This run uses the IHP SG13G2 PDK with a modified .lib file. The gates' delay, capacitance and power values were changed, so the results differ from those of the original IHP SG13G2. The other PDK files (.lef, .gds, wire RC) are unchanged.

## src/rtl/ps2_key_decoder.sv

```systemverilog
// PS/2 keyboard receiver: synchronises the pins, deframes 11-bit frames and tracks the
// currently held key from make/break/E0 sequences, suppressing typematic repeats.
module ps2_key_decoder #(
    parameter int unsigned TIMEOUT = 8192
) (
    input  logic       clk,
    input  logic       clrn,
    input  logic       ps2_clk,
    input  logic       ps2_data,
    output logic [7:0] scan_code,
    output logic       scan_ext,
    output logic       key_down,
    output logic       key_press,
    output logic [7:0] press_count,
    output logic       frame_err
);

    localparam int unsigned TmoW = $clog2(TIMEOUT + 1);

    localparam logic [1:0] StIdle   = 2'd0;
    localparam logic [1:0] StExt    = 2'd1;
    localparam logic [1:0] StBrk    = 2'd2;
    localparam logic [1:0] StExtBrk = 2'd3;

    logic [2:0]      clk_sync_q;
    logic [1:0]      data_sync_q;
    logic            fall;
    logic            data_bit;

    logic [3:0]      bit_cnt_q, bit_cnt_d;
    logic [9:0]      shift_q, shift_d;
    logic [TmoW-1:0] tmo_q, tmo_d;
    logic            byte_valid_q, byte_valid_d;
    logic [7:0]      rx_byte_q, rx_byte_d;
    logic            frame_err_q, frame_err_d;

    logic [1:0]      state_q, state_d;
    logic [7:0]      scan_code_q, scan_code_d;
    logic            scan_ext_q, scan_ext_d;
    logic            key_down_q, key_down_d;
    logic            key_press_q, key_press_d;
    logic [7:0]      press_count_q, press_count_d;

    logic            do_make;
    logic            do_break;
    logic            ev_ext;
    logic            held_match;

    // Data goes through one flop fewer than the clock so the bit sampled alongside a
    // detected falling edge is the one present when the pin clock fell.
    assign fall     = clk_sync_q[2] & ~clk_sync_q[1];
    assign data_bit = data_sync_q[1];

    always_comb begin
        bit_cnt_d    = bit_cnt_q;
        shift_d      = shift_q;
        tmo_d        = tmo_q;
        byte_valid_d = 1'b0;
        rx_byte_d    = rx_byte_q;
        frame_err_d  = 1'b0;
        if (fall) begin
            tmo_d = '0;
            if (bit_cnt_q == 4'd10) begin
                bit_cnt_d = 4'd0;
                // shift_q: [0]=start, [8:1]=data, [9]=parity; data_bit is the stop bit
                if (!shift_q[0] && data_bit && (^shift_q[9:1])) begin
                    byte_valid_d = 1'b1;
                    rx_byte_d    = shift_q[8:1];
                end else begin
                    frame_err_d = 1'b1;
                end
            end else begin
                shift_d   = {data_bit, shift_q[9:1]};
                bit_cnt_d = bit_cnt_q + 4'd1;
            end
        end else if (bit_cnt_q != 4'd0) begin
            if (tmo_q == TmoW'(TIMEOUT - 1)) begin
                bit_cnt_d   = 4'd0;
                tmo_d       = '0;
                frame_err_d = 1'b1;
            end else begin
                tmo_d = tmo_q + TmoW'(1);
            end
        end else begin
            tmo_d = '0;
        end
    end

    always_comb begin
        state_d  = state_q;
        do_make  = 1'b0;
        do_break = 1'b0;
        ev_ext   = 1'b0;
        if (frame_err_q) begin
            state_d = StIdle;
        end else if (byte_valid_q) begin
            case (state_q)
                StIdle: begin
                    if (rx_byte_q == 8'hE0) begin
                        state_d = StExt;
                    end else if (rx_byte_q == 8'hF0) begin
                        state_d = StBrk;
                    end else if (rx_byte_q != 8'h00 && rx_byte_q != 8'hFF) begin
                        do_make = 1'b1;
                    end
                end
                StExt: begin
                    if (rx_byte_q == 8'hF0) begin
                        state_d = StExtBrk;
                    end else if (rx_byte_q != 8'hE0) begin
                        do_make = 1'b1;
                        ev_ext  = 1'b1;
                        state_d = StIdle;
                    end
                end
                StBrk: begin
                    do_break = (rx_byte_q != 8'hE0) && (rx_byte_q != 8'hF0);
                    state_d  = StIdle;
                end
                default: begin
                    do_break = (rx_byte_q != 8'hE0) && (rx_byte_q != 8'hF0);
                    ev_ext   = 1'b1;
                    state_d  = StIdle;
                end
            endcase
        end
    end

    assign held_match = key_down_q && (scan_code_q == rx_byte_q) && (scan_ext_q == ev_ext);

    always_comb begin
        scan_code_d   = scan_code_q;
        scan_ext_d    = scan_ext_q;
        key_down_d    = key_down_q;
        key_press_d   = 1'b0;
        press_count_d = press_count_q;
        if (do_make && !held_match) begin
            scan_code_d   = rx_byte_q;
            scan_ext_d    = ev_ext;
            key_down_d    = 1'b1;
            key_press_d   = 1'b1;
            press_count_d = press_count_q + 8'd1;
        end
        if (do_break && held_match) begin
            scan_code_d = 8'h00;
            scan_ext_d  = 1'b0;
            key_down_d  = 1'b0;
        end
    end

    always_ff @(posedge clk or negedge clrn) begin
        if (!clrn) begin
            clk_sync_q    <= '0;
            data_sync_q   <= '0;
            bit_cnt_q     <= '0;
            shift_q       <= '0;
            tmo_q         <= '0;
            byte_valid_q  <= 1'b0;
            rx_byte_q     <= '0;
            frame_err_q   <= 1'b0;
            state_q       <= StIdle;
            scan_code_q   <= '0;
            scan_ext_q    <= 1'b0;
            key_down_q    <= 1'b0;
            key_press_q   <= 1'b0;
            press_count_q <= '0;
        end else begin
            clk_sync_q    <= {clk_sync_q[1:0], ps2_clk};
            data_sync_q   <= {data_sync_q[0], ps2_data};
            bit_cnt_q     <= bit_cnt_d;
            shift_q       <= shift_d;
            tmo_q         <= tmo_d;
            byte_valid_q  <= byte_valid_d;
            rx_byte_q     <= rx_byte_d;
            frame_err_q   <= frame_err_d;
            state_q       <= state_d;
            scan_code_q   <= scan_code_d;
            scan_ext_q    <= scan_ext_d;
            key_down_q    <= key_down_d;
            key_press_q   <= key_press_d;
            press_count_q <= press_count_d;
        end
    end

    assign scan_code   = scan_code_q;
    assign scan_ext    = scan_ext_q;
    assign key_down    = key_down_q;
    assign key_press   = key_press_q;
    assign press_count = press_count_q;
    assign frame_err   = frame_err_q;

endmodule

```

## config.mk

```make
export PLATFORM = ihp-sg13g2
export DESIGN_NAME = ps2_key_decoder
export DESIGN_NICKNAME = d
export VERILOG_FILES = /design/src/rtl/ps2_key_decoder.sv
export SDC_FILE = /design/constraint.sdc
export NUM_CORES = 1
export LEC_CHECK = 0
export BUFFER_PORTS_ARGS = -buffer_cell sg13g2_buf_2
export CORE_MARGIN = 24
export CORE_UTILIZATION = 63
export CTS_CLUSTER_SIZE = 8
export DETAILED_ROUTE_END_ITERATION = 12
export LIB_FILES = /design/modified/sg13g2_stdcell_typ_1p20V_25C.lib
export PLACE_DENSITY = 0.95
export SYNTH_ARGS = -nofsm -noshare
export SYNTH_HDL_FRONTEND = slang
export SYNTH_SLANG_ARGS = --single-unit
```

## constraint.sdc

```tcl
create_clock -name clk -period 3.1 [get_ports clk]
set_input_delay 0.31 -clock clk [delete_from_list [all_inputs] [get_ports clk]]
set_output_delay 0.31 -clock clk [all_outputs]
set_load 0.005 [all_outputs]
```

## ihp-sg13g2_excerpts/config.mk

```make
# Some lines of ihp-sg13g2/config.mk
# A value set with ?= is a default, which the design's own settings replace.
export DONT_USE_CELLS += \
sg13g2_lgcp_1 \
sg13g2_sighold \
sg13g2_slgcp_1 \
sg13g2_dfrbp_2
export IO_PLACER_V ?= Metal2
export IO_PLACER_H ?= Metal3
export CORE_MARGIN ?= 17.5
export PLACE_DENSITY ?= 0.65
export MIN_ROUTING_LAYER    ?= Metal2
export MAX_ROUTING_LAYER    ?= Metal5
```

## ihp-sg13g2_excerpts/tech.lef

```lef
# Some lines of ihp-sg13g2/lef/sg13g2_tech.lef
LAYER Metal2
  TYPE ROUTING ;
  DIRECTION VERTICAL ;
  PITCH 0.48 ;
  WIDTH 0.20 ;
END Metal2
LAYER Metal3
  TYPE ROUTING ;
  DIRECTION HORIZONTAL ;
  PITCH 0.42 ;
  WIDTH 0.20 ;
END Metal3
LAYER Metal4
  TYPE ROUTING ;
  DIRECTION VERTICAL ;
  PITCH 0.48 ;
  WIDTH 0.20 ;
END Metal4
LAYER Metal5
  TYPE ROUTING ;
  DIRECTION HORIZONTAL ;
  PITCH 0.42 ;
  WIDTH 0.20 ;
END Metal5
# Some lines of ihp-sg13g2/lef/sg13g2_stdcell.lef
SITE CoreSite
  CLASS CORE ;
  SIZE 0.48 BY 3.78 ;
END CoreSite
```

## ihp-sg13g2_excerpts/setRC.tcl

```tcl
# Some lines of ihp-sg13g2/setRC.tcl
# Resistance in kohm and capacitance in pF, per um of wire. Final timing uses extracted values instead.
set_layer_rc -layer Metal2 -resistance 2.53519E-03 -capacitance 1.69121E-04
set_layer_rc -layer Metal3 -resistance 1.54329E-03 -capacitance 1.82832E-04
set_layer_rc -layer Metal4 -resistance 6.31424E-04 -capacitance 1.66454E-04
set_layer_rc -layer Metal5 -resistance 6.84051E-04 -capacitance 8.57431E-05
set_wire_rc -signal -resistance 2.07259E-03 -capacitance 1.73072E-04
set_wire_rc -clock -resistance 2.48603E-03 -capacitance 1.44812E-04
```

## ihp-sg13g2_excerpts/modified/cells.lib

```liberty
/* modified .lib: these are not the original PDK's values */
/* Excerpt of the modified library that the flow read. Cells: for some kinds of gate, the type with
   the most total area after synthesis of the first run. Some cells of the worst setup path after
   layout of the first run are included. Some of that path's arcs have their delay table, with only
   the index points near the path's slews and loads. Where several tables fit an arc's edges, the
   slowest sets its delay; tables that set no delay on this path are left out. The other tables are
   samples, cut to their first index points. Other cells, attributes and tables are omitted. */
/* /design/modified/sg13g2_stdcell_typ_1p20V_25C.lib (modified) */
library (sg13g2_stdcell_typ_1p20V_25C) {
  delay_model : table_lookup;
  capacitive_load_unit (1,pf);
  leakage_power_unit : "1pW";
  time_unit : "1ns";
  voltage_unit : "1V";
  input_threshold_pct_fall : 50;
  input_threshold_pct_rise : 50;
  nom_voltage : 1.2;
  output_threshold_pct_fall : 50;
  output_threshold_pct_rise : 50;
  slew_lower_threshold_pct_fall : 20;
  slew_lower_threshold_pct_rise : 20;
  slew_upper_threshold_pct_fall : 80;
  slew_upper_threshold_pct_rise : 80;
  power_lut_template (POWER_7x7ds1) {
    variable_1 : input_transition_time;
    variable_2 : total_output_net_capacitance;
  }
  lu_table_template (TIMING_DELAY_7x7ds1) {
    variable_1 : input_net_transition;
    variable_2 : total_output_net_capacitance;
  }
  power_lut_template (passive_POWER_7x1ds1) {
    variable_1 : input_transition_time;
  }
  cell (sg13g2_a21oi_1) {
    area : 9.072;
    cell_leakage_power : 91.5816;
    pin (Y) {
      direction : "output";
      function : "!((A1*A2)+B1)";
      timing () {
        related_pin : "A1";
        timing_sense : negative_unate;
        timing_type : combinational;
        cell_rise (TIMING_DELAY_7x7ds1) {
          index_1 ("0.0186, 0.0966");
          index_2 ("0.001, 0.0234, 0.039");
          values ( \
            "0.0333062, 0.126879, 0.190803", \
            "0.0515799, 0.149925, 0.214149" \
          );
        }
      }
    }
    pin (A1) {
      direction : "input";
      capacitance : 0.0029235;
      rise_capacitance : 0.00289634;
      fall_capacitance : 0.00295066;
    }
    pin (A2) {
      direction : "input";
      capacitance : 0.00295801;
      rise_capacitance : 0.00300295;
      fall_capacitance : 0.00291307;
    }
    pin (B1) {
      direction : "input";
      capacitance : 0.00279194;
      rise_capacitance : 0.00286034;
      fall_capacitance : 0.00272356;
    }
  }
  cell (sg13g2_and4_1) {
    area : 14.5152;
    cell_leakage_power : 165.581;
    pin (X) {
      direction : "output";
      function : "(A*B*C*D)";
      timing () {
        related_pin : "A";
        timing_sense : positive_unate;
        timing_type : combinational;
        cell_rise (TIMING_DELAY_7x7ds1) {
          index_1 ("0.0186, 0.0966");
          index_2 ("0.001, 0.0234");
          values ( \
            "0.0876129, 0.15142", \
            "0.110772, 0.175108" \
          );
        }
      }
    }
    pin (A) {
      direction : "input";
      capacitance : 0.00277263;
      rise_capacitance : 0.00275699;
      fall_capacitance : 0.00278827;
    }
    pin (B) {
      direction : "input";
      capacitance : 0.00292007;
      rise_capacitance : 0.0029604;
      fall_capacitance : 0.00287973;
    }
    pin (C) {
      direction : "input";
      capacitance : 0.00291469;
      rise_capacitance : 0.00296591;
      fall_capacitance : 0.00286347;
    }
    pin (D) {
      direction : "input";
      capacitance : 0.00292401;
      rise_capacitance : 0.00298627;
      fall_capacitance : 0.00286173;
    }
  }
  cell (sg13g2_buf_1) {
    area : 7.2576;
    cell_leakage_power : 83.8409;
    pin (X) {
      direction : "output";
      function : "A";
      timing () {
        related_pin : "A";
        timing_sense : positive_unate;
        timing_type : combinational;
        cell_rise (TIMING_DELAY_7x7ds1) {
          index_1 ("0.0186, 0.0966, 0.174");
          index_2 ("0.039, 0.0648, 0.108");
          values ( \
            "0.157302, 0.228511, 0.347459", \
            "0.190946, 0.262043, 0.381174", \
            "0.2122, 0.283416, 0.402387" \
          );
        }
      }
    }
    pin (A) {
      direction : "input";
      capacitance : 0.00208232;
      rise_capacitance : 0.00210931;
      fall_capacitance : 0.00205533;
    }
  }
  cell (sg13g2_dfrbpq_1) {
    area : 48.9888;
    cell_leakage_power : 576.883;
    pin (Q) {
      direction : "output";
      function : "IQ";
      timing () {
        related_pin : "CLK";
        timing_sense : non_unate;
        timing_type : rising_edge;
        cell_rise (TIMING_DELAY_7x7ds1) {
          index_1 ("0.0186, 0.0966");
          index_2 ("0.001, 0.0234, 0.039");
          values ( \
            "0.090661, 0.128502, 0.153626", \
            "0.112452, 0.150627, 0.175818" \
          );
        }
      }
    }
    pin (CLK) {
      direction : "input";
      capacitance : 0.00290816;
      rise_capacitance : 0.00311782;
      fall_capacitance : 0.00266357;
      internal_power () {
        rise_power (passive_POWER_7x1ds1) {
          index_1 ("0.0186, 0.0966, 0.174");
          values ( \
            "0.00618621, 0.00596988, 0.00598466" \
          );
        }
      }
    }
    pin (D) {
      direction : "input";
      capacitance : 0.0014906;
      rise_capacitance : 0.00148001;
      fall_capacitance : 0.00150121;
    }
    pin (RESET_B) {
      direction : "input";
      capacitance : 0.00534099;
      rise_capacitance : 0.00535142;
      fall_capacitance : 0.0053323;
    }
    ff (IQ,IQN) {
      clear : "RESET_B'";
      clocked_on : "CLK";
      next_state : "D";
    }
  }
  cell (sg13g2_inv_1) {
    area : 5.4432;
    cell_leakage_power : 42.8422;
    pin (Y) {
      direction : "output";
      function : "!(A)";
      timing () {
        related_pin : "A";
        timing_sense : negative_unate;
        timing_type : combinational;
        cell_rise (TIMING_DELAY_7x7ds1) {
          index_1 ("0.0186, 0.0966");
          index_2 ("0.001, 0.0234, 0.039");
          values ( \
            "0.0133671, 0.055183, 0.0832891", \
            "0.0258917, 0.0827964, 0.112022" \
          );
        }
      }
    }
    pin (A) {
      direction : "input";
      capacitance : 0.00392841;
      rise_capacitance : 0.0039993;
      fall_capacitance : 0.00385752;
    }
  }
  cell (sg13g2_mux2_1) {
    area : 18.144;
    cell_leakage_power : 234.022;
    pin (X) {
      direction : "output";
      function : "(!S*A0)+(S*A1)";
      timing () {
        related_pin : "S";
        timing_sense : negative_unate;
        timing_type : combinational;
        when : "(A0 * !A1)";
        cell_fall (TIMING_DELAY_7x7ds1) {
          index_1 ("0.0966, 0.174, 0.3294");
          index_2 ("0.001, 0.0234");
          values ( \
            "0.159953, 0.221337", \
            "0.179737, 0.241012", \
            "0.208117, 0.26948" \
          );
        }
      }
      internal_power () {
        related_pin : "S";
        rise_power (POWER_7x7ds1) {
          index_1 ("0.0186, 0.0966, 0.174");
          index_2 ("0.001, 0.0234, 0.039");
          values ( \
            "0.00662604, 0.00690388, 0.00692396", \
            "0.00655936, 0.00682311, 0.00686574", \
            "0.00653659, 0.00674865, 0.00679362" \
          );
        }
      }
    }
    pin (A0) {
      direction : "input";
      capacitance : 0.00336447;
      rise_capacitance : 0.00341584;
      fall_capacitance : 0.00331308;
    }
    pin (A1) {
      direction : "input";
      capacitance : 0.00349038;
      rise_capacitance : 0.00354155;
      fall_capacitance : 0.00343921;
    }
    pin (S) {
      direction : "input";
      capacitance : 0.00611088;
      rise_capacitance : 0.00616687;
      fall_capacitance : 0.00605488;
    }
  }
  cell (sg13g2_nand2_1) {
    area : 7.2576;
    cell_leakage_power : 82.0581;
    pin (Y) {
      direction : "output";
      function : "!(A*B)";
    }
    pin (A) {
      direction : "input";
      capacitance : 0.00300137;
      rise_capacitance : 0.00304475;
      fall_capacitance : 0.00295799;
    }
    pin (B) {
      direction : "input";
      capacitance : 0.00309724;
      rise_capacitance : 0.00321987;
      fall_capacitance : 0.00297461;
    }
  }
  cell (sg13g2_nand4_1) {
    area : 10.8864;
    pin (Y) {
      direction : "output";
      function : "!(A*B*C*D)";
      timing () {
        related_pin : "D";
        timing_sense : negative_unate;
        timing_type : combinational;
        cell_fall (TIMING_DELAY_7x7ds1) {
          index_1 ("0.0186, 0.0966, 0.174");
          index_2 ("0.001, 0.0234, 0.039");
          values ( \
            "0.0489442, 0.153925, 0.226229", \
            "0.0641885, 0.171091, 0.243608", \
            "0.074635, 0.184927, 0.257762" \
          );
        }
      }
    }
    pin (A) {
      direction : "input";
      capacitance : 0.00298587;
      rise_capacitance : 0.00301857;
      fall_capacitance : 0.00295316;
    }
    pin (B) {
      direction : "input";
      capacitance : 0.00313075;
      rise_capacitance : 0.00323126;
      fall_capacitance : 0.00303024;
    }
    pin (C) {
      direction : "input";
      capacitance : 0.00315023;
      rise_capacitance : 0.00326396;
      fall_capacitance : 0.00303651;
    }
    pin (D) {
      direction : "input";
      capacitance : 0.00311931;
      rise_capacitance : 0.00324612;
      fall_capacitance : 0.00299252;
    }
  }
  cell (sg13g2_nor2_1) {
    area : 7.2576;
    cell_leakage_power : 88.7281;
    pin (Y) {
      direction : "output";
      function : "!(A+B)";
    }
    pin (A) {
      direction : "input";
      capacitance : 0.00407451;
      rise_capacitance : 0.00403632;
      fall_capacitance : 0.0041127;
    }
    pin (B) {
      direction : "input";
      capacitance : 0.00391154;
      rise_capacitance : 0.00401031;
      fall_capacitance : 0.00381276;
    }
  }
  cell (sg13g2_nor2_2) {
    area : 10.8864;
    pin (Y) {
      direction : "output";
      function : "!(A+B)";
      timing () {
        related_pin : "B";
        timing_sense : negative_unate;
        timing_type : combinational;
        cell_rise (TIMING_DELAY_7x7ds1) {
          index_1 ("0.0186, 0.0966, 0.174, 0.3294");
          index_2 ("0.001, 0.0234");
          values ( \
            "0.0267124, 0.0854128", \
            "0.044363, 0.114588", \
            "0.0534456, 0.138987", \
            "0.0660415, 0.176297" \
          );
        }
      }
    }
    pin (A) {
      direction : "input";
      capacitance : 0.00777645;
      rise_capacitance : 0.00771518;
      fall_capacitance : 0.00783771;
    }
    pin (B) {
      direction : "input";
      capacitance : 0.00750979;
      rise_capacitance : 0.0077065;
      fall_capacitance : 0.00731306;
    }
  }
  cell (sg13g2_o21ai_1) {
    area : 9.072;
    cell_leakage_power : 158.3;
    pin (Y) {
      direction : "output";
      function : "!((A1+A2)*B1)";
      timing () {
        related_pin : "A1";
        timing_sense : negative_unate;
        timing_type : combinational;
        cell_rise (TIMING_DELAY_7x7ds1) {
          index_1 ("0.0186, 0.0966, 0.174");
          index_2 ("0.001, 0.0234");
          values ( \
            "0.0414417, 0.138649", \
            "0.0591159, 0.15874", \
            "0.0706081, 0.175934" \
          );
        }
      }
    }
    pin (A1) {
      direction : "input";
      capacitance : 0.00431558;
      rise_capacitance : 0.00443415;
      fall_capacitance : 0.00419702;
    }
    pin (A2) {
      direction : "input";
      capacitance : 0.00427597;
      rise_capacitance : 0.00451525;
      fall_capacitance : 0.00403668;
    }
    pin (B1) {
      direction : "input";
      capacitance : 0.00410833;
      rise_capacitance : 0.00422351;
      fall_capacitance : 0.00399314;
    }
  }
  cell (sg13g2_or2_1) {
    area : 9.072;
    cell_leakage_power : 137.874;
    pin (X) {
      direction : "output";
      function : "(A+B)";
      timing () {
        related_pin : "A";
        timing_sense : positive_unate;
        timing_type : combinational;
        cell_rise (TIMING_DELAY_7x7ds1) {
          index_1 ("0.0186, 0.0966, 0.174");
          index_2 ("0.001, 0.0234");
          values ( \
            "0.0315654, 0.068511", \
            "0.052377, 0.0896157", \
            "0.0657983, 0.103524" \
          );
        }
      }
    }
    pin (A) {
      direction : "input";
      capacitance : 0.00293781;
      rise_capacitance : 0.00292657;
      fall_capacitance : 0.00294905;
    }
    pin (B) {
      direction : "input";
      capacitance : 0.00273357;
      rise_capacitance : 0.00279526;
      fall_capacitance : 0.00267187;
    }
  }
  cell (sg13g2_xnor2_1) {
    area : 14.5152;
    cell_leakage_power : 214.244;
    pin (Y) {
      direction : "output";
      function : "!(A^B)";
      timing () {
        related_pin : "B";
        timing_sense : non_unate;
        timing_type : combinational;
        cell_rise (TIMING_DELAY_7x7ds1) {
          index_1 ("0.0186, 0.0966, 0.174");
          index_2 ("0.001, 0.0234, 0.039");
          values ( \
            "0.042426, 0.162189, 0.24321", \
            "0.0678952, 0.194601, 0.275882", \
            "0.0838684, 0.225447, 0.307601" \
          );
        }
      }
      internal_power () {
        related_pin : "B";
        rise_power (POWER_7x7ds1) {
          index_1 ("0.0186, 0.0966");
          index_2 ("0.001, 0.0234, 0.039");
          values ( \
            "0.00532962, 0.00530747, 0.00518656", \
            "0.0051037, 0.00520933, 0.00518366" \
          );
        }
      }
    }
    pin (A) {
      direction : "input";
      capacitance : 0.00758942;
      rise_capacitance : 0.00763422;
      fall_capacitance : 0.00754461;
    }
    pin (B) {
      direction : "input";
      capacitance : 0.00686922;
      rise_capacitance : 0.00689797;
      fall_capacitance : 0.00684046;
    }
  }
}
```

(results with the modified .lib)
# [Cells and area after synthesis of the first run, for the excerpt's cell types]
[synth_cell_usage] cell="dfrbpq_1" n=64 total_area_um2=3135.3
[synth_cell_usage] cell="mux2_1" n=18 total_area_um2=326.6
[synth_cell_usage] cell="xnor2_1" n=21 total_area_um2=304.8
[synth_cell_usage] cell="nand2_1" n=24 total_area_um2=174.2
[synth_cell_usage] cell="nor2_1" n=20 total_area_um2=145.2
[synth_cell_usage] cell="o21ai_1" n=15 total_area_um2=136.1
[synth_cell_usage] cell="inv_1" n=14 total_area_um2=76.2
[synth_cell_usage] cell="and4_1" n=5 total_area_um2=72.6
[synth_cell_usage] cell="a21oi_1" n=6 total_area_um2=54.4
[synth_cell_usage] cell="buf_1" n=5 total_area_um2=36.3
[synth_cell_usage] cell="nand4_1" n=3 total_area_um2=32.7
[synth_cell_usage] cell="or2_1" n=2 total_area_um2=18.1
[synth_cell_usage] cell="nor2_2" n=1 total_area_um2=10.9
[synth_cell_usage] cell="types not in the excerpt (17)" n=61 total_area_um2=711.2
[synth_cell_usage] cell="all cells" n=259 total_area_um2=5234.5

# [Cell delays on the worst setup path of the routed design of the first run]
# With extracted wires. A load is pins plus wire; the timer also models wire resistance, so a delay can differ from the table's value at that load.
[layout_path_start] kind="register to register" launch_clock_arrival_ns=0.3123
[layout_path_arcs] cell="dfrbpq_1" arc="CLK -> Q" edges="rise -> rise" wire_delay_in_ns=0.0000 input_transition_ns=0.0300 fanout=4 load_pF=0.0325 arc_delay_ns=0.1462
[layout_path_arcs] cell="xnor2_1" arc="A -> Y" edges="rise -> rise" wire_delay_in_ns=0.0005 input_transition_ns=0.0797 fanout=1 load_pF=0.0075 arc_delay_ns=0.1054
[layout_path_arcs] cell="xnor2_1" arc="B -> Y" edges="rise -> rise" wire_delay_in_ns=0.0000 input_transition_ns=0.0852 fanout=1 load_pF=0.0103 arc_delay_ns=0.1163
[layout_path_arcs] cell="xnor2_1" arc="B -> Y" edges="rise -> rise" wire_delay_in_ns=0.0001 input_transition_ns=0.1054 fanout=1 load_pF=0.0129 arc_delay_ns=0.1378
[layout_path_arcs] cell="xnor2_1" arc="A -> Y" edges="rise -> rise" wire_delay_in_ns=0.0002 input_transition_ns=0.1252 fanout=1 load_pF=0.0066 arc_delay_ns=0.1162
[layout_path_arcs] cell="nand4_1" arc="D -> Y" edges="rise -> fall" wire_delay_in_ns=0.0001 input_transition_ns=0.0864 fanout=2 load_pF=0.0124 arc_delay_ns=0.1164
[layout_path_arcs] cell="nor2_2" arc="B -> Y" edges="fall -> rise" wire_delay_in_ns=0.0001 input_transition_ns=0.0979 fanout=2 load_pF=0.0108 arc_delay_ns=0.0753
[layout_path_arcs] cell="buf_1" arc="A -> X" edges="rise -> rise" wire_delay_in_ns=0.0001 input_transition_ns=0.0618 fanout=8 load_pF=0.0664 arc_delay_ns=0.2512
[layout_path_arcs] cell="mux2_1" arc="S -> X" edges="rise -> fall" wire_delay_in_ns=0.0004 input_transition_ns=0.2713 fanout=1 load_pF=0.0094 arc_delay_ns=0.2204
[layout_capture] arrival_time_ns=1.5990 required_ns=3.3431 slack_ns=1.7441

(results with the modified .lib)
==> results of run 1 <==
==> cells in the final DEF (no fill, tap or decap), types with 4 or more instances in the layout <==
cell	instances
a21oi_1	6
and2_1	6
and3_1	4
and4_1	5
buf_1	15
buf_2	23
buf_8	16
dfrbpq_1	64
inv_1	14
mux2_1	18
nand2_1	24
nand3_1	9
nor2_1	20
nor2b_1	5
o21ai_1	15
xnor2_1	21
xor2_1	15
==> final cells by class <==
cell class / instances / area, um2
Timing Repair Buffer: 38 / 318
Clock buffer: 17 / 392
Multi-Input combinational cell: 174 / 1970
Sequential cell: 64 / 3140
Fill cell: 316 / 2000
Inverter: 14 / 76.2
==> worst min-delay path by stage <==
stage                                    to  slack, ns  depth (start not counted)
floorplan           clk_sync_q[1]$_DFF_PN0_       0.11                          0
global placement    clk_sync_q[1]$_DFF_PN0_       0.11                          0
detailed placement  clk_sync_q[1]$_DFF_PN0_       0.11                          0
CTS                 clk_sync_q[0]$_DFF_PN0_       0.06                          1
global route        clk_sync_q[0]$_DFF_PN0_       0.04                          1
finish              clk_sync_q[0]$_DFF_PN0_       0.07                          1
==> cells by family after synthesis <==
| logic type | share of synthesized area (%) |
|---|---|
| and+or+nand+nor | 16.6 |
| DFF | 59.9 |
| buffers and inverters | 2.50 |
| AOI/OAI and AO/OA | 4.78 |
| muxes | 6.24 |
| xor gates and xnor gates | 9.98 |
==> stage by stage <==
step	setup slack, ns	hold WS (ns)	power [uW]
2_1_floorplan	2.05	0.105	1050
4_1_cts	1.74	0.0563	1640
5_1_grt	1.64	0.0406	1730
3_3_place_gp	1.88	0.106	1120
6_report	1.74	0.0689	1630
3_5_place_dp	1.78	0.107	1140
==> power by group through the flow <==
| stage | logic (uW) | clock network [uW] | registers [uW] |
|---|---|---|---|
| 5_1_grt | 343 | 525 | 860 |
| 2_1_floorplan | 242 | 0 | 807 |
| 3_5_place_dp | 296 | 0 | 848 |
| 4_1_cts | 308 | 486 | 844 |
| 3_3_place_gp | 279 | 0 | 837 |
| 6_report | 304 | 478 | 843 |
==> worst max-delay path, stage by stage (launching register included) <==
cell,delay (ns)
dfrbpq_1,0.15
xnor2_1,0.11
xnor2_1,0.12
xnor2_1,0.14
xnor2_1,0.12
nand4_1,0.12
nor2_2,0.08
buf_1,0.25
mux2_1,0.22
==> per-layer routing <==
layer	track usage, %	share of wire, %	vias up
Metal4	0.475	3.6	0
Metal3	8.18	38	48
Metal2	16.9	58	902
Metal5	0	0	-
Metal1	-	-	1024
==> flip-flops by register name (all words and copies together) (netlist names) <==
signal,flops
key_press,1
scan_code,8
scan_ext,1
key_down,1
bit_cnt_q,4
press_count,8
byte_valid_q,1
state_q,2
rx_byte_q,8
shift_q,10
tmo_q,14
data_sync_q,2
clk_sync_q,3
frame_err,1
==> metrics.md, run 1 <==
| Metric | Value |
|---|---|
| Antenna violations before repair | 0 |
| Clk pwr share | approximately 29% |
| Psw | roughly 510 uW |
| RR Startpoint | shift_q[3]$_DFFE_PN0P_ |
| Clk_skew | 0.00453 ns |
| Fin. Hold Viols | 0 |
| Design Area, Final | slightly below 6000 um2 |
| Cell area after synthesis | approximately 5200 um2 |
| Root Buffer | buf_4 |
| TritonCTS buffer count | 17 |
| Initial core utilization | 66.4% |
| Fraction of layout cells with a size suffix above 1 | between 10% and 20% |
| Most used DFF post-synth | dfrbpq_1 |
| Launching element type of the critical path | flip-flop |
| Placement Cell Area | 5500 um2 |
| Yosys top cell area share | around 60% |
| Post-synthesis sequential area ratio | 59.9% |
| Clock buffer depth | 2 |
| Most numerous cell in the Yosys netlist | dfrbpq_1 |
| Vias in the first global route | 1998 |
| Metal2 wire length | roughly 4700 um |
| DRC viols | 0 |
| CP arrival | ~1.6 ns |
| Die H | around 140 um |
| Detail Placement HPWL | ~6000 um |
| Main area contributors after synthesis | dfrbpq_1 (60%), mux2_1 (6.2%), xnor2_1 (5.8%) |
| Die area | approximately 19000 um2 |
| Total global-route track usage | under 10% |
| Fmax | ~740 MHz |
| CTS Hold Bufs | 0 |
| Crit share post-route | a little over two fifths |
| Die width | 139 um |
| Reg2Reg Depth | 8 |
| N_diodes | 0 |
| I/O Pins | 24 |
| Placement Rows | 23 |
| Max VDD drop | ~1.5 mV |
| Worst r2r dst | rx_byte_q[2]$_DFFE_PN0P_ |
| Layout area overhead | 12.5% |
| Combinational share of power | 18.7% |
| Critical path fanouts, max | 8 |
| Pwr Density | 276 nW/um2 |
| WS Path Type | flip-flop to flip-flop |
| Core Util, Final | approximately 75% |
| CTS clock-pin slew for the worst setup and hold paths | 0.03 ns |
| Inst Count DP | 290 |
| Post-synthesis register bit count | 64 |
| Via density | 6.43 |
| Metal3 routed WL | around 3100 um |
| Placer Congestion | 0.511 |
| Avg WL per Cell | 26.4 um |
| Net Sw Frac | a little under a third |
| Fin Setup TNS | 0 ns |
| Htree depth | 4 |
| P_leak | approximately 0.15 uW |
| Layout net count | around 310 |
| Internal power | between 1000 and 1500 uW |
| Hold_sp | ps2_clk |
| Largest area contributor in the netlist | dfrbpq_1 |
| Least-Margin Pin Slew | between 0.2 and 0.3 ns |
| Antenna viol nets, final | 0 |
| Worst-Skew Late Latency | ~0.31 ns |
| Total congestion overflow | 0 |
| Post-CTS sizing | 0 |
| Post-layout min period | about 1.4 ns |
| Syn Area/Cell | roughly 20 um2 |
| Via count | a little under 2000 |
| Failing checks | max-fanout violations |
| Internal reg-to-reg setup slack | 1.74 ns |
| Slew HR | between 80% and 90% |
| Drt first-iter violations | 95 |
| Wire length on Metal4 | between 200 and 300 um |
| Yosys warnings | 1 |
| First-pass GRT wire length | ~13000 um |
| Endpoints failing setup | 0 |
| Detailed Route WL | approximately 8100 um |
| Hold WC Path Type | primary input to flip-flop |
| Max-fanout violation count | 1 |
| Clk sink count | 64 |
| Max cap viols | 0 |
| Tap cells | 0 |
| Syn nets | about 260 |
| CP Capture Type | flip-flop |
| TritonRoute pass-1 iters | 4 |
| Post-route insts no fill | slightly above 300 |
| Netlist cell types | 30 |
| Core Region | slightly below 8000 um2 |
| Seq pwr share | approximately half |
| Critical path endpoint | rx_byte_q[2]$_DFFE_PN0P_ |
| Slew Viols, Final | 0 |
| I/O Buffers | 23 |
| Synth top cells by count | dfrbpq_1 (64), nand2_1 (24), xnor2_1 (21), nor2_1 (20), mux2_1 (18) |
| Setup crit start | shift_q[3]$_DFFE_PN0P_ |
| Syn Inst Count | about 260 |
| RSZ-0062 raised after global routing | no |
| Status | finished with violations |
| # Post-CTS Setup Buffers | 0 |
| CTS tree | built |
| Largest net degree at the start of global routing | 17 |
| CP required | approximately 3.3 ns |
Power figures use the tool's default switching activity.
==> inputs of run 2 (changes only) <==
ABC_AREA = 1   (was unset)
CORE_UTILIZATION = 53   (was 63)
PLACE_DENSITY = 0.85   (was 0.95)
clock period = 1.2 ns   (was 3.1 ns; I/O delays follow)
(results with the modified .lib)
==> metrics.md, run 2 <==
| Metric | Value |
|---|---|
| CTS tree | built |
| First-pass GRT wire length | 14200 um (+7.2%) |
| Detailed Route WL | 8660 um (+6.8%) |
| Launching element type of the critical path | flip-flop |
| Detail Placement HPWL | 6600 um (+12%) |
| Fin Setup TNS | 0 ns (unchanged) |
| Antenna viol nets, final | 0 (unchanged) |
| Max-fanout violation count | 1 (unchanged) |
| Netlist cell types | 25 (-17%) |
| Status | finished with violations |
| Die H | 151 um (+8.6%) |
| Most frequent cells in the layout | nand2_1 (86), dfrbpq_1 (64), inv_1 (52) |
| Placement Rows | 26 (+13%) |
| Main area contributors after synthesis | dfrbpq_1 (56%), nand2_1 (11%), nand3_1 (7.9%) |
| Syn nets | 357 (+36%) |
| N_diodes | 0 (unchanged) |
| Die width | 151 um (+8.6%) |
| I/O Buffers | 23 (unchanged) |
| Reg2Reg Depth | 10 (+2) |
| I/O Pins | 24 (unchanged) |
| Least-Margin Pin Slew | 0.227 ns (-0.0440 ns) |
| Worst-Skew Late Latency | 0.32 ns (about the same) |
| Drt first-iter violations | 200 (+110%) |
| CP arrival | 1.25 ns (-0.35 ns) |
| TritonRoute pass-1 iters | 4 (unchanged) |
| CP required | 1.45 ns (-1.89 ns) |
| Inst Count DP | 398 (+37%) |
| Reg with most FFs | tmo_q |
| P_leak | 0.230 uW (+53%) |
| Crit-path cells | nand2_1 -> inv_1 -> nand4_1 -> inv_1 -> nand4_1 -> inv_1 -> nand4_1 -> inv_1 -> nand4_1 -> a21oi_1 |
| Clk_skew | 0.00432 ns (-0.000204 ns) |
| Critical path fanouts, max | 5 (-3) |
| Syn Inst Count | 353 (+36%) |
| Commonest non-fill, non-tap cell in the layout | nand2_1 |
| Tap cells | 0 (unchanged) |
| Placer Congestion | 0.469 (-8.2%) |
| Synth top cells by count | nand2_1 (86), dfrbpq_1 (64), inv_1 (52), nand3_1 (49), nand2b_1 (22) |
| Family with the most delay on the worst path | simple AND/OR/NAND/NOR gates |
| Crit path max-delay cell type | nand4_1 |
| Largest regs | tmo_q x14, shift_q x10 |
| Fin. Hold Viols | 0 (unchanged) |
| Initial core utilization | 55.9% (-10 points) |
| CP peak stage delay | 0.17 ns (-0.08 ns) |
| Filler cells | 512 (+62%) |
| Hold WC Path Type | primary input to asynchronous set/reset pin |
| Post-layout min period | 1.01 ns (-0.348 ns) |
| Fmax | 992 MHz (+34%) |
| Post-synthesis sequential area ratio | 55.6% (-4.3 points) |
| WS Path Type | flip-flop to flip-flop |
| Total power | 4040 uW (+150%) |
| RR Startpoint | tmo_q[1]$_DFF_PN0_ |
| Layout net count | 423 (+35%) |
| Antenna violations before repair | 0 (unchanged) |
| Clk sink count | 64 (unchanged) |
| Die area | 22900 um2 (+18%) |
| Clock buffer depth | 2 (unchanged) |
| Largest area contributor in the netlist | dfrbpq_1 |
| Worst r2r dst | frame_err$_DFF_PN0_ |
| CTS clock-pin slew for the worst setup and hold paths | 0.03 ns (about the same) |
| Post-route insts no fill | 417 (+36%) |
| Vias in the first global route | 2322 (+16%) |
| Crit share post-route | 84.0% (+40 points) |
| DRC viols | 0 (unchanged) |
| Internal reg-to-reg setup slack | 0.19 ns (-1.55 ns) |
| Cell area after synthesis | 5640 um2 (+7.8%) |
| Max cap viols | 0 (unchanged) |
| Yosys top cell area share | 55.6% (-4.3 points) |
| Via count | 2427 (+23%) |
| Largest net degree at the start of global routing | 17 (unchanged) |
| CP Capture Type | flip-flop |
| Pwr Density | 629 nW/um2 (+130%) |
| Htree depth | 4 (unchanged) |
| Layout area overhead | 13.7% |
| Failing checks | max-fanout violations |
| Root Buffer | buf_4 |
| Most numerous cell in the Yosys netlist | nand2_1 |
| Flip-flop count of the largest register after layout | 14 (unchanged) |
| Sum of buffers and inverters on the critical path | 4 (+3) |
| Syn Area/Cell | 16.0 um2 (-21%) |
| TritonCTS buffer count | 17 (unchanged) |
| Slew Viols, Final | 0 (unchanged) |
| Total global-route track usage | 5.63% (-0.48 points) |
| Post-synthesis register bit count | 64 (unchanged) |
| Core Region | 10100 um2 (+28%) |
| RSZ-0062 raised after global routing | no |
| Yosys warnings | 1 (unchanged) |
| Via density | 5.82 (-9.5%) |
| Endpoints failing setup | 0 (unchanged) |
| Slew HR | 90.9% (+1.8 points) |
| Total congestion overflow | 0 (unchanged) |
| Max VDD drop | 6.85 mV (+350%) |
| Avg WL per Cell | 20.8 um (-21%) |
| Most used DFF post-synth | dfrbpq_1 |
| Fraction of layout cells with a size suffix above 1 | 11.8% (-3.6 points) |
## run 2: cell families (layout without fill, tap and decap cells)
kind of cell | Yosys count | after routing | synth area share [%]
buffers and inverters | 61 | 125 | 6.62
muxes | 7 | 7 | 2.32
xor gates and xnor gates | 17 | 17 | 4.37
AOI/OAI and AO/OA | 20 | 20 | 3.34
DFF | 64 | 64 | 55.6
and+or+nand+nor | 184 | 184 | 27.8
## run 2: cell type report
type | count | area [um2] | share of cell area, %
sequential | 64 | 3140 | 48.9
clock buffer | 17 | 392 | 6.11
multi-input combinational | 228 | 2130 | 33.2
inverter | 53 | 294 | 4.58
timing repair buffer | 55 | 463 | 7.21
## run 2: through the flow
stage | utilization [%] | hold WS, ns | cell area [um2] | setup WS [ns]
after floorplan | - | 0.105 | 5640 | 0.365
after global placement | 59.4 | 0.106 | 5990 | 0.305
after detailed placement | 59.4 | 0.108 | 5990 | 0.220
after CTS | 63.6 | 0.0533 | 6420 | 0.211
after global routing | 63.6 | 0.0417 | 6420 | 0.0792
final | 63.6 | 0.0714 | 6420 | 0.192
## run 2: how the worst max path moves through the flow
stage	startpoint	end	slack, ns	cells after the start
3_5_place_dp	tmo_q[1]$_DFF_PN0_	bit_cnt_q[3]$_DFFE_PN0P_	0.22	11
2_1_floorplan	bit_cnt_q[1]$_DFFE_PN0P_	shift_q[4]$_DFFE_PN0P_	0.37	5
4_1_cts	tmo_q[1]$_DFF_PN0_	frame_err$_DFF_PN0_	0.21	10
3_3_place_gp	rx_byte_q[3]$_DFFE_PN0P_	scan_code[5]$_DFFE_PN0P_	0.31	13
5_1_grt	tmo_q[1]$_DFF_PN0_	bit_cnt_q[1]$_DFFE_PN0P_	0.08	11
6_report	tmo_q[1]$_DFF_PN0_	frame_err$_DFF_PN0_	0.19	10
## run 2: metal layers
metal	GRT usage (%)	wire length, um
Metal2	15.2	4930
Metal3	8.03	3300
Metal4	0.185	410
Metal5	0	20
## run 2: timing repair
item,in CTS,in global routing
hold buffers,2,0
setup buffers,0,0
gates resized for setup,0,0
endpoints found under the hold margin,2,0
setup endpoints to repair,0,0
## run 2: report_power, final
part / switching (uW) / internal (uW) / total (uW)
clock: 551 / 689 / 1240
combinational: 488 / 270 / 758
sequential: 207 / 1830 / 2040
==> inputs of run 3 (changes only) <==
clock period = 0.85 ns   (was 1.2 ns; I/O delays follow)
(results with the modified .lib)
==> metrics.md, run 3 (synthesis gave the netlist of run 2 again) <==
| Metric | Value |
|---|---|
| Pwr Density | 855 nW/um2 (+36%) |
| Post-layout min period | 0.879 ns (-0.129 ns) |
| Final WS setup | -0.0289 ns (-0.221 ns) |
| Htree depth | 4 (unchanged) |
| Net Sw Frac | 31.6% (+0.70 points) |
| N_diodes | 0 (unchanged) |
| Core Region | 10100 um2 (unchanged) |
| Clk sink count | 64 (unchanged) |
| Internal power | 4000 uW (+44%) |
| Wire length on Metal4 | 584 um (+42%) |
| Die H | 151 um (unchanged) |
| Via count | 2640 (+8.8%) |
| Launching element type of the critical path | flip-flop |
| CP arrival | 1.12 ns (-0.13 ns) |
| Combinational share of power | 20.4% (+1.6 points) |
| Max VDD drop | 8.95 mV (+31%) |
| Layout area overhead | 21.3% |
| I/O Pins | 24 (unchanged) |
| Antenna violations before repair | 0 (unchanged) |
| Die width | 151 um (unchanged) |
| Failing checks | max-fanout violations, negative setup slack |
| Filler cells | 475 (-7.2%) |
| Status | finished with violations |
| RR Startpoint | rx_byte_q[1]$_DFFE_PN0P_ |
| Total power | 5850 uW (+45%) |
| TritonRoute pass-1 iters | 4 (unchanged) |
| Hold path cells | 0 |
| Placement Rows | 26 (unchanged) |
| Via density | 6.03 (+3.6%) |
| Fin. Hold Viols | 0 (unchanged) |
| Critical path fanouts, max | 6 (+1) |
| Reg2Reg Depth | 12 (+2) |
| Total global-route track usage | 5.76% (+0.13 points) |
| RSZ-0062 raised after global routing | yes |
| Initial core utilization | 55.9% (unchanged) |
| Clock buffer depth | 2 (unchanged) |
| Clk pwr share | 30.4% (-0.3 points) |
| I/O Buffers | 23 (unchanged) |
| Hold_sp | clk_sync_q[0]$_DFF_PN0_ |
| CP Capture Type | flip-flop |
| Worst-Skew Late Latency | 0.32 ns (about the same) |
| CP required | 1.09 ns (-0.36 ns) |
| Slew HR | 91.2% (+0.25 points) |
| Hold WC Path Type | flip-flop to flip-flop |
| Total congestion overflow | 0 (unchanged) |
| CTS clock-pin slew for the worst setup and hold paths | 0.03 ns (about the same) |
| Antenna viol nets, final | 0 (unchanged) |
| Hold slack | 0.111 ns (+0.0398 ns) |
| Flip-flop count of the largest register after layout | 14 (unchanged) |
| Internal reg-to-reg setup slack | -0.03 ns (-0.22 ns) |
| Metal3 routed WL | 3610 um (+9.2%) |
| Slew Viols, Final | 0 (unchanged) |
| Fin Setup TNS | -0.194 ns (-0.194 ns) |
| Largest regs | tmo_q x14, shift_q x10 |
| DP Worst Slack | -0.0181 ns (-0.238 ns) |
| Crit share post-route | 103% (+19 points) |
| Least-Margin Pin Slew | 0.221 ns (-0.00621 ns) |
| Clk_skew | 0.00412 ns (-0.000201 ns) |
| Fmax | 1140 MHz (+15%) |
| CTS tree | built |
| Largest net degree at the start of global routing | 17 (unchanged) |
| Most frequent cells in the layout | nand2_1 (72), dfrbpq_1 (60), inv_1 (50) |
| Vias in the first global route | 2413 (+3.9%) |
| Commonest non-fill, non-tap cell in the layout | nand2_1 |
| Layout net count | 444 (+5.0%) |
| Seq pwr share | 49.1% (-1.4 points) |
| Hold EP | clk_sync_q[1]$_DFF_PN0_ |
| Detail Placement HPWL | 6660 um (+0.79%) |
| Detailed Route WL | 9560 um (+10%) |
| Reg with most FFs | tmo_q |
| Drt first-iter violations | 190 (-5.0%) |
| Metal2 wire length | 5370 um (+9.0%) |
| First-pass GRT wire length | 14700 um (+3.7%) |
| Endpoints failing setup | 18 (+18) |
| TritonCTS buffer count | 17 (unchanged) |
| DRC viols | 0 (unchanged) |
| Die area | 22900 um2 (unchanged) |
| Avg WL per Cell | 21.8 um (+5.1%) |
| Placer Congestion | 0.468 (-0.15%) |
| Max cap viols | 0 (unchanged) |
| WS Path Type | flip-flop to flip-flop |
| Fraction of layout cells with a size suffix above 1 | 20.3% (+8.6 points) |
| P_leak | 0.219 uW (-4.8%) |
| Root Buffer | buf_4 |
| Max-fanout violation count | 1 (unchanged) |
| Worst r2r dst | press_count[7]$_DFFE_PN0P_ |
| Tap cells | 0 (unchanged) |
| Psw | 1850 uW (+48%) |
## run 3: cell count changes in the layout (fill, tap and decap cells not counted), moves of 2 or more
| cell | before | now |
|---|---|---|
| nand2_1 | 86 | 72 |
| buf_8 | 16 | 24 |
| buf_1 | 28 | 30 |
| dfrbpq_1 | 64 | 60 |
| buf_2 | 25 | 33 |
| nor2_1 | 3 | 1 |
| nand2_2 | 1 | 15 |
| inv_1 | 52 | 50 |
| dfrbpq_2 | 0 | 4 |
| nor2_2 | 1 | 3 |
## run 3: area by class of cell
cell class                 count  area, um2  area share, %
timing repair buffer          76        815           11.9
sequential                    64       3140           45.9
multi-input combinational    228       2190           32.0
clock buffer                  17        392           5.73
inverter                      53        301           4.40
## run 3: worst max-delay path by stage
stage                     cells past startpoint                         end  slack (ns)                startpoint
after floorplan                               5      shift_q[4]$_DFFE_PN0P_        0.02  bit_cnt_q[1]$_DFFE_PN0P_
after global placement                       10  press_count[1]$_DFFE_PN0P_        0.01  rx_byte_q[3]$_DFFE_PN0P_
after detailed placement                     12  press_count[2]$_DFFE_PN0P_       -0.02  rx_byte_q[1]$_DFFE_PN0P_
after CTS                                    10  press_count[7]$_DFFE_PN0P_       0.007  rx_byte_q[3]$_DFFE_PN0P_
after global routing                         12  press_count[7]$_DFFE_PN0P_       -0.07  rx_byte_q[1]$_DFFE_PN0P_
final                                        12  press_count[7]$_DFFE_PN0P_       -0.03  rx_byte_q[1]$_DFFE_PN0P_
## run 3: per-stage QoR
stage	std cells	utilization (%)	area, um2
2_1_floorplan	353	-	5640
3_5_place_dp	407	60.8	6140
4_1_cts	427	65.2	6580
3_3_place_gp	407	60.8	6140
6_report	438	67.8	6840
5_1_grt	438	67.8	6840
## run 3: repair_timing
item / in CTS / in global routing
setup buffers: 0 / 11
hold buffers: 3 / 0
hold endpoints to repair: 4 / 0
endpoints found under the setup margin: 6 / 32
pin swaps: 0 / 8
gates resized for setup: 2 / 37
## run 3: power by group through the flow
stage	registers, uW	logic (uW)	clock network [uW]
after floorplan	2820	807	0
after global placement	2860	1040	0
after detailed placement	2880	1110	0
after CTS	2870	1120	1810
after global routing	2920	1360	1940
final	2880	1190	1780
## run 3: routing by layer
| metal | global-route usage (%) | part of all wire [%] |
|---|---|---|
| Metal2 | 16.0 | 56 |
| Metal3 | 7.98 | 38 |
| Metal4 | 0.0615 | 6.1 |
| Metal5 | 0 | 0 |
## run 3: worst max-delay path: stages (launching register included)
cell and delay, ns:
dfrbpq_2 0.12, nor2_2 0.05, nand3_1 0.09, nor2_2 0.10, nand2_1 0.04, nand4_1 0.03
inv_1 0.03, nand2_2 0.02, nand2_2 0.03, nand2_2 0.02, nand2_2 0.09, buf_8 0.11
o21ai_1 0.06
